$ cat src/rtl/common_word_packer_w_valid.sv
// -----------------------------------------------------------------------------
// common_word_packer_w_valid
//
// Packs a stream of narrow, valid-qualified words into full-width blocks for a
// GHASH datapath. The first word of a block lands in the MSBs (GCM big-endian
// block order). A frame's final partial block is zero-padded. Each finished
// block is presented with a single-cycle o_valid pulse one clock after the
// completing word is accepted. No backpressure: one word per cycle.
//
// Ports
//   clock     : rising-edge clock for all logic
//   i_reset   : asynchronous active-high reset
//   i_data    : input word (NB_WORD bits)
//   i_valid   : i_data valid this cycle
//   i_sof     : start of frame (qualified by i_valid)
//   i_eof     : last word of frame (qualified by i_valid)
//   o_data    : assembled block (NB_WORD*N_WORDS bits), held between pulses
//   o_valid   : one-cycle pulse, o_data carries a new block
//   o_last    : the block in o_data closes the frame
//   o_nwords  : number of real words in o_data (1..N_WORDS)
//   o_drop    : one-cycle pulse when an SOF discards a partial block
// -----------------------------------------------------------------------------
module common_word_packer_w_valid #(
    parameter int NB_WORD   = 32,
    parameter int N_WORDS   = 4,
    parameter int NB_NWORDS = 3
) (
    input  logic                         clock,
    input  logic                         i_reset,
    input  logic [NB_WORD-1:0]           i_data,
    input  logic                         i_valid,
    input  logic                         i_sof,
    input  logic                         i_eof,
    output logic [NB_WORD*N_WORDS-1:0]   o_data,
    output logic                         o_valid,
    output logic                         o_last,
    output logic [NB_NWORDS-1:0]         o_nwords,
    output logic                         o_drop
);

    localparam int NB_DATA = NB_WORD * N_WORDS;
    localparam int CNT_W   = (N_WORDS > 1) ? $clog2(N_WORDS) : 1;

    // State and output registers
    logic [CNT_W-1:0]     cnt_q,    cnt_d;
    logic [NB_DATA-1:0]   buf_q,    buf_d;
    logic [NB_DATA-1:0]   data_q,   data_d;
    logic                 valid_q,  valid_d;
    logic                 last_q,   last_d;
    logic [NB_NWORDS-1:0] nwords_q, nwords_d;
    logic                 drop_q,   drop_d;

    // Write position and buffer base: an SOF restarts the block at slot 0
    // from an empty buffer, discarding anything collected so far.
    logic [CNT_W-1:0]   wpos;
    logic [NB_DATA-1:0] base;
    logic [NB_DATA-1:0] merged;
    logic               complete;

    assign wpos     = i_sof ? '0 : cnt_q;
    assign base     = i_sof ? '0 : buf_q;
    assign complete = i_valid && ((wpos == CNT_W'(N_WORDS - 1)) || i_eof);

    // Buffer with the incoming word dropped into its slot; slot 0 is the MSBs.
    genvar gi;
    generate
        for (gi = 0; gi < N_WORDS; gi = gi + 1) begin : g_slot
            assign merged[NB_DATA-1-gi*NB_WORD -: NB_WORD] =
                (wpos == CNT_W'(gi)) ? i_data : base[NB_DATA-1-gi*NB_WORD -: NB_WORD];
        end
    endgenerate

    always_comb begin
        cnt_d    = cnt_q;
        buf_d    = buf_q;
        data_d   = data_q;
        valid_d  = 1'b0;
        last_d   = last_q;
        nwords_d = nwords_q;
        drop_d   = 1'b0;
        if (i_valid) begin
            drop_d = i_sof && (cnt_q != '0);
            if (complete) begin
                data_d   = merged;
                valid_d  = 1'b1;
                last_d   = i_eof;
                nwords_d = NB_NWORDS'(wpos) + NB_NWORDS'(1);
                // Clearing here is what zero-pads the next block's unused slots.
                cnt_d    = '0;
                buf_d    = '0;
            end else begin
                cnt_d = wpos + CNT_W'(1);
                buf_d = merged;
            end
        end
    end

    always_ff @(posedge clock or posedge i_reset) begin
        if (i_reset) begin
            cnt_q    <= '0;
            buf_q    <= '0;
            data_q   <= '0;
            valid_q  <= 1'b0;
            last_q   <= 1'b0;
            nwords_q <= '0;
            drop_q   <= 1'b0;
        end else begin
            cnt_q    <= cnt_d;
            buf_q    <= buf_d;
            data_q   <= data_d;
            valid_q  <= valid_d;
            last_q   <= last_d;
            nwords_q <= nwords_d;
            drop_q   <= drop_d;
        end
    end

    assign o_data   = data_q;
    assign o_valid  = valid_q;
    assign o_last   = last_q;
    assign o_nwords = nwords_q;
    assign o_drop   = drop_q;

endmodule

$ cat config.mk
export PLATFORM = asap7
export DESIGN_NAME = common_word_packer_w_valid
export DESIGN_NICKNAME = d
export VERILOG_FILES = /design/src/rtl/common_word_packer_w_valid.sv
export SDC_FILE = /design/constraint.sdc
export NUM_CORES = 1
export LEC_CHECK = 0
export BUFFER_PORTS_ARGS = -buffer_cell BUFx3_ASAP7_75t_R
export CAP_MARGIN = 20
export CORE_ASPECT_RATIO = 0.6
export CORE_MARGIN = 1.5
export CORE_UTILIZATION = 40
export CORNER = TC
export CTS_CLUSTER_SIZE = 10
export DETAILED_ROUTE_END_ITERATION = 8
export PLACE_DENSITY_LB_ADDON = 0.25
export SLEW_MARGIN = 20
export SYNTH_ARGS = -nofsm -noshare
export SYNTH_HDL_FRONTEND = slang
export SYNTH_SLANG_ARGS = --single-unit
$ cat constraint.sdc
# times in ps, capacitances in fF
create_clock -name clock -period 925 [get_ports clock]
set_input_delay 277.5 -clock clock [delete_from_list [all_inputs] [get_ports clock]]
set_output_delay 277.5 -clock clock [all_outputs]
set_load 1 [all_outputs]
==> impl_summary.log, run 1 <==
[metrics] outcome: finished, final reports clean
[metrics] Port Buffers: 170
[metrics] Core Footprint: 458 µm²
[metrics] buffer cell driving the clock tree root: BUFx8_ASAP7_75t_R
[metrics] number of global-route vias before repair: 11,400
[metrics] crit path capture type: register
[metrics] GPL Wtd Cong: around 0.55
[metrics] path type of the worst setup path: in2reg
[metrics] number of antenna repair diodes: 0
[metrics] via total after detailed routing: between 10,000 and 15,000
[metrics] TritonCTS clock tree: built
[metrics] power per standard cell area: about 3700 mW/mm²
[metrics] gr usage total: 0.0858
[metrics] switching share of total power: 0.297
[metrics] slew at the pin closest to its max-slew limit: 250 ps
[metrics] maximum fanout along the worst path: between 70 and 80
[metrics] first-pass GRT wire length: about 6700 µm
[metrics] maximum capacitance violations: 0
[metrics] Placement Cell Area: roughly 210 µm²
[metrics] fraction of layout instances using a drive strength above 1: 0.220
[metrics] setup repair after global routing missed its margin: no
[metrics] number of hold-repair buffers added at the cts stage: 0
[metrics] Hold Crit Depth: 1
[metrics] Cells after Synth: 1,270
[metrics] M4 wire length: between 500 and 600 µm
[metrics] worst slack after detailed placement: about 250 ps
[metrics] mean routed wirelength per cell: around 2.5 µm
[metrics] M3 layer wire length in the routed design: 1880 µm
[metrics] std cell rows: between 60 and 70
[metrics] FF+latch count, synth: 264
[metrics] cell repeated most along the worst path: BUFx24_ASAP7_75t_R
[metrics] final cell area excluding filler cells: roughly 220 µm²
[metrics] library cell contributing the largest single delay on the critical path: BUFx24_ASAP7_75t_R
[metrics] setup ws final: around 320 ps
[metrics] die area: approximately 610 µm²
[metrics] Worst Reg2Reg Path Length in Cells: 7
[metrics] post-synth cell types: 22
[metrics] kind of path behind the tightest hold check: reg2reg
[metrics] count of boundary I/O pins: 171
[metrics] remaining antenna violation count: 0
[metrics] aggregate negative setup slack: 0 ps
[metrics] top achievable clock speed: around 1.6 GHz
[metrics] post-CTS sizing: 0
[metrics] worst endpoint data arrival time: roughly 670 ps
[metrics] Clock Sink Count: between 200 and 300
[metrics] Max-Slew Margin vs Limit: 0.219
[metrics] sequential group share of total power: 0.375
[metrics] period utilisation layout: 0.659
[metrics] total count of max-transition violations in the final report: 0
[metrics] launching element type of the critical path: input pin
[metrics] wire length on M2: 1860 µm
[metrics] final critical-path required period: 610 ps
[metrics] layout-stage area growth over the synthesis result: 19.5%
[metrics] highest cell delay on the worst timing path: 54 ps
[metrics] worst clock skew on the final layout: 10.1 ps
[metrics] Req. time, crit path: roughly 990 ps
[metrics] total routed wirelength: 4450 µm
[metrics] basic-gate share of the synthesized area counting and, or, nand and nor cells: 0.143
[metrics] area fraction in compound gates after synthesis: 0.223
[metrics] Post-CTS Repair Setup Buffers: 0
[metrics] leakage power of the design: ~150 nW
[metrics] maximum number of pins on one net before global-route repair: 194
[metrics] count of synthesis-stage warnings from yosys: 1
[metrics] starting density of the core: 0.406
[metrics] critical-path cell list: BUFx3 -> NOR3x2 -> OAI21x1 -> BUFx10 -> BUFx24 -> BUFx24 -> BUFx24 -> AOI21x1
[metrics] Max VDD drop: ~1800 µV
[metrics] sw power: about 240 µW
[metrics] XOR/XNOR share of the synthesized area: 0
[metrics] maximum count of clock buffers along a single path: 3
[metrics] mean number of vias per cell: between 7 and 8
[metrics] Comb pwr share: 0.196
[metrics] residual DRC count: 0
[metrics] Worst-Skew Late Latency: approximately 98 ps
[metrics] share of power burned in the clock network: 0.428
[metrics] number of nets in the layout: roughly 1,700
[metrics] drt pass-1 iters: 4
[metrics] hold violation count in the final report: 0
[metrics] area of the mapped netlist: ~190 µm²
[metrics] H-tree depth: 1
[metrics] Iteration-0 DRC Markers: 328
[metrics] width of the chip: 30.8 µm
[metrics] Cell Int Power: approximately 580 µW
[metrics] Hold Worst Slack: ~57 ps
[metrics] number of buffers created by CTS: 30
[metrics] post-synthesis share of cell area spent on full adders, half adders and majority gates: 0
[metrics] mean area per synthesized cell: approximately 0.15 µm²
[metrics] Final Power: about 800 µW
[metrics] DP HPWL: 2920 µm
[metrics] Worst-path clk slew: 11 ps
[metrics] GRT overflow: 0
[metrics] Vert. Die Dim: around 20 µm
[metrics] largest family of logic cells by synthesized area: compound AO/OA/AOI/OAI gates
[metrics] number of setup violations in the final report: 0
[metrics] Seq/Total Area, Yosys: 0.538
-- flip-flops by register name (all words and copies together) (netlist names) --
name	flops
buf_q	128
cnt_q	2
o_data	128
o_drop	1
o_last	1
o_nwords	3
o_valid	1
-- cells in the mapped netlist --
cell                     number  share of area
AO22x1_ASAP7_75t_R           89          0.063
BUFx2_ASAP7_75t_R            85          0.033
DFFASRHQNx1_ASAP7_75t_R     264           0.54
OR2x2_ASAP7_75t_R             1        0.00047
INVx1_ASAP7_75t_R           236          0.056
AOI21x1_ASAP7_75t_R          65          0.041
AO32x1_ASAP7_75t_R            1        0.00063
AO22x2_ASAP7_75t_R            7         0.0055
INVx2_ASAP7_75t_R             1        0.00031
OR3x1_ASAP7_75t_R            33          0.016
NOR2x1_ASAP7_75t_R           66          0.031
OA21x2_ASAP7_75t_R           66          0.036
NOR3x2_ASAP7_75t_R            1         0.0016
OA211x2_ASAP7_75t_R          67          0.042
BUFx4f_ASAP7_75t_R            1        0.00063
AO21x1_ASAP7_75t_R           71          0.033
AND3x1_ASAP7_75t_R           69          0.032
NAND2x1_ASAP7_75t_R         130          0.061
TIEHIx1_ASAP7_75t_R           1        0.00024
OAI21x1_ASAP7_75t_R           3         0.0019
BUFx3_ASAP7_75t_R            11         0.0052
AND2x2_ASAP7_75t_R            2        0.00094
-- routing by layer --
layer | vias up | GRT usage | part of all wire
M2 | 7377 | 0.228 | 0.42
M5 | 0 | 0.0185 | 0.039
M6 | 0 | 0 | 0
M4 | 170 | 0.0289 | 0.12
M1 | 4609 | - | -
M7 | - | 0 | 0
M3 | 851 | 0.150 | 0.42
-- cells by family after synthesis --
| group | count (synthesis) |
|---|---|
| AOI/OAI and AO/OA | 369 |
| buffers and inverters | 334 |
| DFF | 264 |
| other | 1 |
| and+or+nand+nor | 302 |
-- per-stage QoR --
step | util | cells
finish | 0.485 | 1805
global route | 0.485 | 1805
CTS | 0.481 | 1801
detailed placement | 0.460 | 1769
global placement | 0.460 | 1767
floorplan | - | 1533
-- power by group through the flow --
stage	sequential, mW	clock (mW)	combinational [mW]
5_1_grt	0.310	0.367	0.171
2_1_floorplan	0.308	0	0.105
4_1_cts	0.308	0.355	0.160
3_5_place_dp	0.312	0	0.160
6_report	0.308	0.351	0.161
3_3_place_gp	0.312	0	0.159
-- final timing paths --
| check | startpoint | end | slack [ps] |
|---|---|---|---|
| setup / recovery | i_sof | o_data[17]$_DFFE_PP0P_ | 315 |
| hold / removal | o_data[123]$_DFFE_PP0P_ | o_data[123]$_DFFE_PP0P_ | 57 |
| setup reg to reg | cnt_q[0]$_DFFE_PP0P_ | o_data[17]$_DFFE_PP0P_ | 459 |
| hold reg to reg | o_data[123]$_DFFE_PP0P_ | o_data[123]$_DFFE_PP0P_ | 57 |
| max in group asynchronous | i_reset | buf_q[48]$_DFFE_PP0P_ | 492 |
| min in group asynchronous | i_reset | o_data[102]$_DFFE_PP0P_ | 190 |
-- area by class of cell --
| type | count | area, µm² |
|---|---|---|
| Timing Repair Buffer | 184 | 17.8 |
| Clock buffer | 31 | 9.51 |
| Sequential cell | 264 | 100 |
| Tap cell | 153 | 4.46 |
| Tie cell | 264 | 11.5 |
| Clock inverter | 1 | 0.102 |
| Multi-Input combinational cell | 671 | 68.1 |
| Fill cell | 2389 | 236 |
| Inverter | 237 | 10.5 |
-- critical path: cells and delay by family --
family	cells	cell delay, ps
buffers and inverters	5	199
AOI/OAI and AO/OA	2	48
and+or+nand+nor	1	26
-- cell usage in the layout, fill, tap and decap left out, types with 2 or more instances in the layout --
cell type and count:
DFFASRHQNx1_ASAP7_75t_R 264, TIEHIx1_ASAP7_75t_R 264, INVx1_ASAP7_75t_R 235, BUFx3_ASAP7_75t_R 176
NAND2x1_ASAP7_75t_R 130, AO22x1_ASAP7_75t_R 89, AO21x1_ASAP7_75t_R 70, AND3x1_ASAP7_75t_R 69
OA211x2_ASAP7_75t_R 67, NOR2x1_ASAP7_75t_R 66, OA21x2_ASAP7_75t_R 66, AOI21x1_ASAP7_75t_R 65
OR3x1_ASAP7_75t_R 33, BUFx16f_ASAP7_75t_R 28, AO22x2_ASAP7_75t_R 7, BUFx24_ASAP7_75t_R 4
OAI21x1_ASAP7_75t_R 3, BUFx8_ASAP7_75t_R 3, AND2x2_ASAP7_75t_R 2, BUFx6f_ASAP7_75t_R 2
BUFx10_ASAP7_75t_R 2
Power figures use the tool's default switching activity.
==> run 2: changes to the inputs <==
==> constraint.sdc (replaced) <==
# times in ps, capacitances in fF
create_clock -name clock -period 620 [get_ports clock]
set_input_delay 186 -clock clock [delete_from_list [all_inputs] [get_ports clock]]
set_output_delay 186 -clock clock [all_outputs]
set_load 1 [all_outputs]
==> run 2 against run 1 <==
Sequential power rose by 49%; largest cell class unchanged; final area is 0.12% lower; sequential share of layout area grew 0.056 points; clock-buffer cell count unchanged; critical path type unchanged; wire length is 2.0% higher; clock skew grew 1.3 ps; register-to-register slack worse by 310 ps; setup slack lost 170 ps; critical path depth shrank 1; cell count increased by 0.11%; clock power increased by 50%.
==> impl_summary.log, run 2 (synthesized netlist as in run 1, its figures left out) <==
[metrics] remaining antenna violation count: 0 (unchanged)
[metrics] number of antenna repair diodes: 0 (unchanged)
[metrics] Worst-Skew Late Latency: 99 ps (about the same)
[metrics] buffer cell driving the clock tree root: BUFx8_ASAP7_75t_R
[metrics] path type of the worst setup path: in2reg
[metrics] slew at the pin closest to its max-slew limit: 224 ps (-26.2 ps)
[metrics] launching element type of the critical path: input pin
[metrics] maximum count of clock buffers along a single path: 3 (unchanged)
[metrics] maximum fanout along the worst path: 79 (+11%)
[metrics] Clock Sink Count: 264 (unchanged)
[metrics] power per standard cell area: 5520 mW/mm² (+49%)
[metrics] starting density of the core: 0.406 (unchanged)
[metrics] total count of max-transition violations in the final report: 0 (unchanged)
[metrics] top cell family by delay on the critical path: buffers and inverters
[metrics] mean routed wirelength per cell: 2.51 µm (+1.9%)
[metrics] residual DRC count: 0 (unchanged)
[metrics] worst clock skew on the final layout: 11.3 ps (+1.26 ps)
[metrics] layout-stage area growth over the synthesis result: 19.4%
[metrics] number of nets in the layout: 1,691 (+0.12%)
[metrics] DP HPWL: 2950 µm (+1.1%)
[metrics] hold violation count in the final report: 0 (unchanged)
[metrics] Iteration-0 DRC Markers: 349 (+6.4%)
[metrics] fraction of the core area covered by cells at the end of the flow: 0.484 (-0.000605)
[metrics] top achievable clock speed: ~2.1 GHz
[metrics] mean number of vias per cell: 7.31 (+1.4%)
[metrics] cell repeated most along the worst path: BUFx24_ASAP7_75t_R
[metrics] count of boundary I/O pins: 171 (unchanged)
[metrics] critical-path cell list: BUFx3 -> NOR3x2 -> OAI21x1 -> BUFx10 -> BUFx24 -> BUFx24 -> OA21x2
[metrics] register-to-register setup slack: 152 ps (-307 ps)
[metrics] Hold Crit Depth: 1 (unchanged)
[metrics] most frequent cells in the layout: DFFASRHQNx1_ASAP7_75t_R, TIEHIx1_ASAP7_75t_R, INVx1_ASAP7_75t_R
[metrics] worst endpoint data arrival time: 548 ps (-126 ps)
[metrics] Max-Slew Margin vs Limit: 0.301 (+0.0817)
[metrics] Req. time, crit path: 692 ps (-298 ps)
[metrics] leakage power of the design: 148 nW (-0.36%)
[metrics] number of buffers created by CTS: 30 (unchanged)
[metrics] H-tree depth: 1 (unchanged)
[metrics] Core Footprint: 458 µm² (unchanged)
[metrics] highest cell delay on the worst timing path: 49 ps (-4 ps)
[metrics] width of the chip: 30.8 µm (unchanged)
[metrics] Max VDD drop: 3000 µV (+64%)
[metrics] maximum capacitance violations: 0 (unchanged)
[metrics] Worst-path clk slew: 11 ps (about the same)
[metrics] setup repair after global routing missed its margin: no
[metrics] Post-CTS Repair Setup Buffers: 0 (unchanged)
[metrics] fraction of layout instances using a drive strength above 1: 0.221 (+0.00155)
[metrics] die area: 607 µm² (unchanged)
[metrics] Worst Reg2Reg Path Length in Cells: 6 (-1)
[metrics] Buf/Inv on CP: 4 (-1)
[metrics] number of global-route vias before repair: 11,600 (+2.3%)
[metrics] final critical-path required period: approximately 480 ps
[metrics] aggregate negative setup slack: 0 ps (unchanged)
[metrics] period utilisation layout: 0.768
[metrics] post-CTS sizing: 0 (unchanged)
[metrics] Port Buffers: 170 (unchanged)
[metrics] crit path capture type: register
[metrics] first-pass GRT wire length: 6880 µm (+2.5%)
[metrics] GRT overflow: 0 (unchanged)
[metrics] gr usage total: 0.0881 (+0.00225)
[metrics] Vert. Die Dim: 19.7 µm (unchanged)
[metrics] GPL Wtd Cong: 0.555 (+0.11%)
[metrics] std cell rows: 61 (unchanged)
[metrics] number of hold-repair buffers added at the cts stage: 0 (unchanged)
[metrics] TritonCTS clock tree: built
[metrics] drt pass-1 iters: 4 (unchanged)
[metrics] via total after detailed routing: 13,200 (+1.6%)
[metrics] library cell contributing the largest single delay on the critical path: OA21x2_ASAP7_75t_R
[metrics] outcome: finished, final reports clean
[metrics] WP depth: 7 (-1)
[metrics] number of setup violations in the final report: 0 (unchanged)
[metrics] dpl cells: 1,773 (+0.23%)
[metrics] kind of path behind the tightest hold check: reg2reg
[metrics] count of non-filler cells in the finished layout: 1,807 (+0.11%)
[metrics] total routed wirelength: 4540 µm (+2.0%)
[metrics] maximum number of pins on one net before global-route repair: 194 (unchanged)
==> run 2: final cells by class <==
class / count / area, µm²
flip-flops and latches: 264 / 100
clock buffers: 31 / 9.51
tie cells: 264 / 11.5
inverters: 237 / 10.5
clock inverters: 1 / 0.102
fillers: 2387 / 236
multi-input cells: 671 / 68.1
repair buffers: 186 / 17.6
well taps: 153 / 4.46
==> run 2: per-stage QoR <==
step / power, mW / hold slack, ps / area (µm²) / setup slack, ps
after detailed placement: 0.706 / 57.9 / 211 / 98.8
after floorplan: 0.615 / 55.1 / 197 / 77.6
after global placement: 0.704 / 56.6 / 211 / 85.4
final: 1.22 / 57.3 / 222 / 144
after global routing: 1.27 / 59.2 / 222 / 153
after CTS: 1.23 / 57.7 / 221 / 191
==> run 2: worst paths after layout <==
path                                        startpoint                endpoint
worst min-delay path            o_data[29]$_DFFE_PP0P_  o_data[29]$_DFFE_PP0P_
worst max register to register    cnt_q[1]$_DFFE_PP0P_  o_data[66]$_DFFE_PP0P_
worst max-delay path                             i_sof  o_data[66]$_DFFE_PP0P_
min in group asynchronous                      i_reset   o_data[6]$_DFFE_PP0P_
max in group asynchronous                      i_reset  o_data[51]$_DFFE_PP0P_
worst min register to register  o_data[29]$_DFFE_PP0P_  o_data[29]$_DFFE_PP0P_
==> run 2: metal layers <==
metal | wire length (µm) | vias to the layer above | global-route usage | share of wire
M1 | - | 4613 | - | -
M2 | 1870 | 7489 | 0.236 | 0.41
M3 | 1950 | 941 | 0.155 | 0.43
M4 | 549 | 167 | 0.0274 | 0.12
M5 | 164 | 0 | 0.0174 | 0.036
M6 | 0 | 0 | 0 | 0
M7 | 0 | - | 0 | 0
==> run 2: worst register-to-register path, stage by stage, from the launching register on <==
cell                     delay, ps
DFFASRHQNx1_ASAP7_75t_R        136
NOR3x2_ASAP7_75t_R              39
OAI21x1_ASAP7_75t_R             27
BUFx10_ASAP7_75t_R              38
BUFx24_ASAP7_75t_R              45
BUFx24_ASAP7_75t_R              57
OA21x2_ASAP7_75t_R             108
==> run 2: power by group <==
group	leakage, nW	internal (mW)	switching [mW]
clock	15.2	0.324	0.201
sequential	42.9	0.422	0.0375
combinational	90.2	0.112	0.127
total	148	0.858	0.365
==> run 3: changes to the inputs <==
==> constraint.sdc (replaced) <==
# times in ps, capacitances in fF
create_clock -name clock -period 470 [get_ports clock]
set_input_delay 141 -clock clock [delete_from_list [all_inputs] [get_ports clock]]
set_output_delay 141 -clock clock [all_outputs]
set_load 1 [all_outputs]
==> run 3 against run 2 <==
Combinational power is 34% higher; first-iteration DRC count decreased by 18%; sequential power rose by 32%; global-route usage decreased by 0.11 points; largest cell class unchanged; highest routed layer unchanged.
==> impl_summary.log, run 3 (synthesized netlist as in run 1, its figures left out) <==
[metrics] outcome: finished, final reports clean
[metrics] launching element type of the critical path: register
[metrics] die area: 607 µm² (unchanged)
[metrics] gr usage total: 0.0870 (-0.00110)
[metrics] mean routed wirelength per cell: 2.49 µm (-0.95%)
[metrics] residual DRC count: 0 (unchanged)
[metrics] GRT overflow: 0 (unchanged)
[metrics] most frequent cells in the layout: DFFASRHQNx1_ASAP7_75t_R, TIEHIx1_ASAP7_75t_R, INVx1_ASAP7_75t_R
[metrics] Reg-to-Reg End: o_data[118]$_DFFE_PP0P_
[metrics] library cell contributing the largest single delay on the critical path: DFFASRHQNx1_ASAP7_75t_R
[metrics] Max-Slew Margin vs Limit: 0.189 (-0.112)
[metrics] starting density of the core: 0.406 (unchanged)
[metrics] leakage power of the design: 151 nW (+1.5%)
[metrics] number of hold-repair buffers added at the cts stage: 0 (unchanged)
[metrics] Worst-path clk slew: 12 ps (about the same)
[metrics] TritonCTS clock tree: built
[metrics] post-CTS sizing: 0 (unchanged)
[metrics] Buf/Inv on CP: 2 (-2)
[metrics] mean number of vias per cell: 7.32 (+0.20%)
[metrics] std cell rows: 61 (unchanged)
[metrics] crit path capture type: register
[metrics] register-to-register setup slack: 109 ps (-43 ps)
[metrics] DP HPWL: 3100 µm (+5.3%)
[metrics] number of nets in the layout: 1,706 (+0.89%)
[metrics] critical-path cell list: BUFx3 -> AO21x2 -> BUFx10 -> OA211x2 -> AOI21x1
[metrics] maximum number of pins on one net before global-route repair: 106 (-45%)
[metrics] number of antenna repair diodes: 0 (unchanged)
[metrics] highest cell delay on the worst timing path: 81 ps (+31 ps)
[metrics] maximum capacitance violations: 0 (unchanged)
[metrics] Post-CTS Repair Setup Buffers: 0 (unchanged)
[metrics] period utilisation layout: 0.768
[metrics] Clock Sink Count: 264 (unchanged)
[metrics] layout-stage area growth over the synthesis result: 20.2%
[metrics] via total after detailed routing: 13,300 (+1.0%)
[metrics] number of global-route vias before repair: 11,400 (-1.8%)
[metrics] width of the chip: 30.8 µm (unchanged)
[metrics] filler cell count in the final layout: 2,433 (+1.9%)
[metrics] total count of max-transition violations in the final report: 0 (unchanged)
[metrics] worst clock skew on the final layout: 8.57 ps (-2.78 ps)
[metrics] fraction of layout instances using a drive strength above 1: 0.228 (+0.00640)
[metrics] power per standard cell area: 7240 mW/mm² (+31%)
[metrics] top cell family by delay on the critical path: compound AO/OA/AOI/OAI gates
[metrics] Core Footprint: 458 µm² (unchanged)
[metrics] kind of path behind the tightest hold check: in2async
[metrics] drt pass-1 iters: 4 (unchanged)
[metrics] path type of the worst setup path: reg2reg
[metrics] Iteration-0 DRC Markers: 287 (-18%)
[metrics] hold violation count in the final report: 0 (unchanged)
[metrics] setup repair after global routing missed its margin: no
[metrics] buffer cell driving the clock tree root: BUFx8_ASAP7_75t_R
[metrics] first-pass GRT wire length: 6790 µm (-1.2%)
[metrics] fraction of the core area covered by cells at the end of the flow: 0.488 (+0.00334)
[metrics] aggregate negative setup slack: 0 ps (unchanged)
[metrics] number of buffers created by CTS: 30 (unchanged)
[metrics] count of boundary I/O pins: 171 (unchanged)
[metrics] Req. time, crit path: 542 ps (-150 ps)
[metrics] worst endpoint data arrival time: 433 ps (-116 ps)
[metrics] total routed wirelength: 4530 µm (-0.13%)
[metrics] Worst Reg2Reg Path Length in Cells: 5 (-1)
[metrics] Max VDD drop: 3730 µV (+24%)
[metrics] total area of multi-input combinational cells: 68.1 µm² (unchanged)
[metrics] Port Buffers: 170 (unchanged)
[metrics] maximum fanout along the worst path: 64 (-19%)
[metrics] top achievable clock speed: between 2 and 3 GHz
[metrics] number of setup violations in the final report: 0 (unchanged)
[metrics] Worst-Skew Late Latency: 98 ps (about the same)
[metrics] GPL Wtd Cong: 0.555 (about the same)
[metrics] H-tree depth: 1 (unchanged)
[metrics] maximum count of clock buffers along a single path: 3 (unchanged)
[metrics] slew at the pin closest to its max-slew limit: 259 ps (+35.7 ps)
[metrics] total area of sequential cells: 100 µm² (unchanged)
[metrics] startpoint of the lowest-slack register-to-register path: cnt_q[1]$_DFFE_PP0P_
[metrics] final critical-path required period: ~360 ps
[metrics] Vert. Die Dim: 19.7 µm (unchanged)
[metrics] remaining antenna violation count: 0 (unchanged)
## run 3: cell count changes in the layout (fill, tap and decap cells not counted)
cell / delta
BUFx3_ASAP7_75t_R: +12
INVx2_ASAP7_75t_R: -1
INVx1_ASAP7_75t_R: +1
BUFx10_ASAP7_75t_R: +1
BUFx6f_ASAP7_75t_R: +2
## run 3: worst max path at each step
stage,slack (ps),startpoint,depth (start not counted),endpoint
after detailed placement,50,i_sof,5,o_data[55]$_DFFE_PP0P_
after floorplan,97,i_reset,1,buf_q[0]$_DFFE_PP0P_
after global routing,107,cnt_q[1]$_DFFE_PP0P_,5,o_data[118]$_DFFE_PP0P_
final,109,cnt_q[1]$_DFFE_PP0P_,5,o_data[118]$_DFFE_PP0P_
after global placement,53,i_sof,5,o_data[54]$_DFFE_PP0P_
after CTS,120,o_data[76]$_DFFE_PP0P_,2,o_data[76]
## run 3: cell type report
cell class / instances / area share
well taps: 153 / 0.0200
multi-input cells: 671 / 0.305
tie cells: 264 / 0.0517
clock inverters: 1 / 0.000457
repair buffers: 201 / 0.0855
clock buffers: 31 / 0.0425
flip-flops and latches: 264 / 0.448
inverters: 237 / 0.0469
## run 3: worst register-to-register path, stage by stage, from the launching register on
cell and delay, ps:
DFFASRHQNx1_ASAP7_75t_R 81, BUFx3_ASAP7_75t_R 62, AO21x2_ASAP7_75t_R 48, BUFx10_ASAP7_75t_R 31, OA211x2_ASAP7_75t_R 99, AOI21x1_ASAP7_75t_R 14
## run 3: layer usage
layer,track usage,share of wire,wire length [µm]
M6,0,0,0
M2,0.235,0.43,1940
M7,0,0,0
M3,0.151,0.42,1930
M4,0.0260,0.11,496
M5,0.0180,0.038,171
## run 3: where the power goes
group | switching (mW) | internal, mW
combinational | 0.169 | 0.151
sequential | 0.0492 | 0.557
clock | 0.264 | 0.428
total | 0.483 | 1.14
## run 3: per-stage QoR
step                cell area, µm²  hold WS (ps)  total power [mW]  worst slack, ps  std cells
finish                         223          54.8              1.62              109       1822
CTS                            223          57.7              1.63              120       1820
floorplan                      197          55.1             0.811             96.6       1533
global route                   223          50.7              1.67              107       1822
global placement               213          57.2             0.932             53.3       1788
detailed placement             213          57.3             0.934             50.1       1788
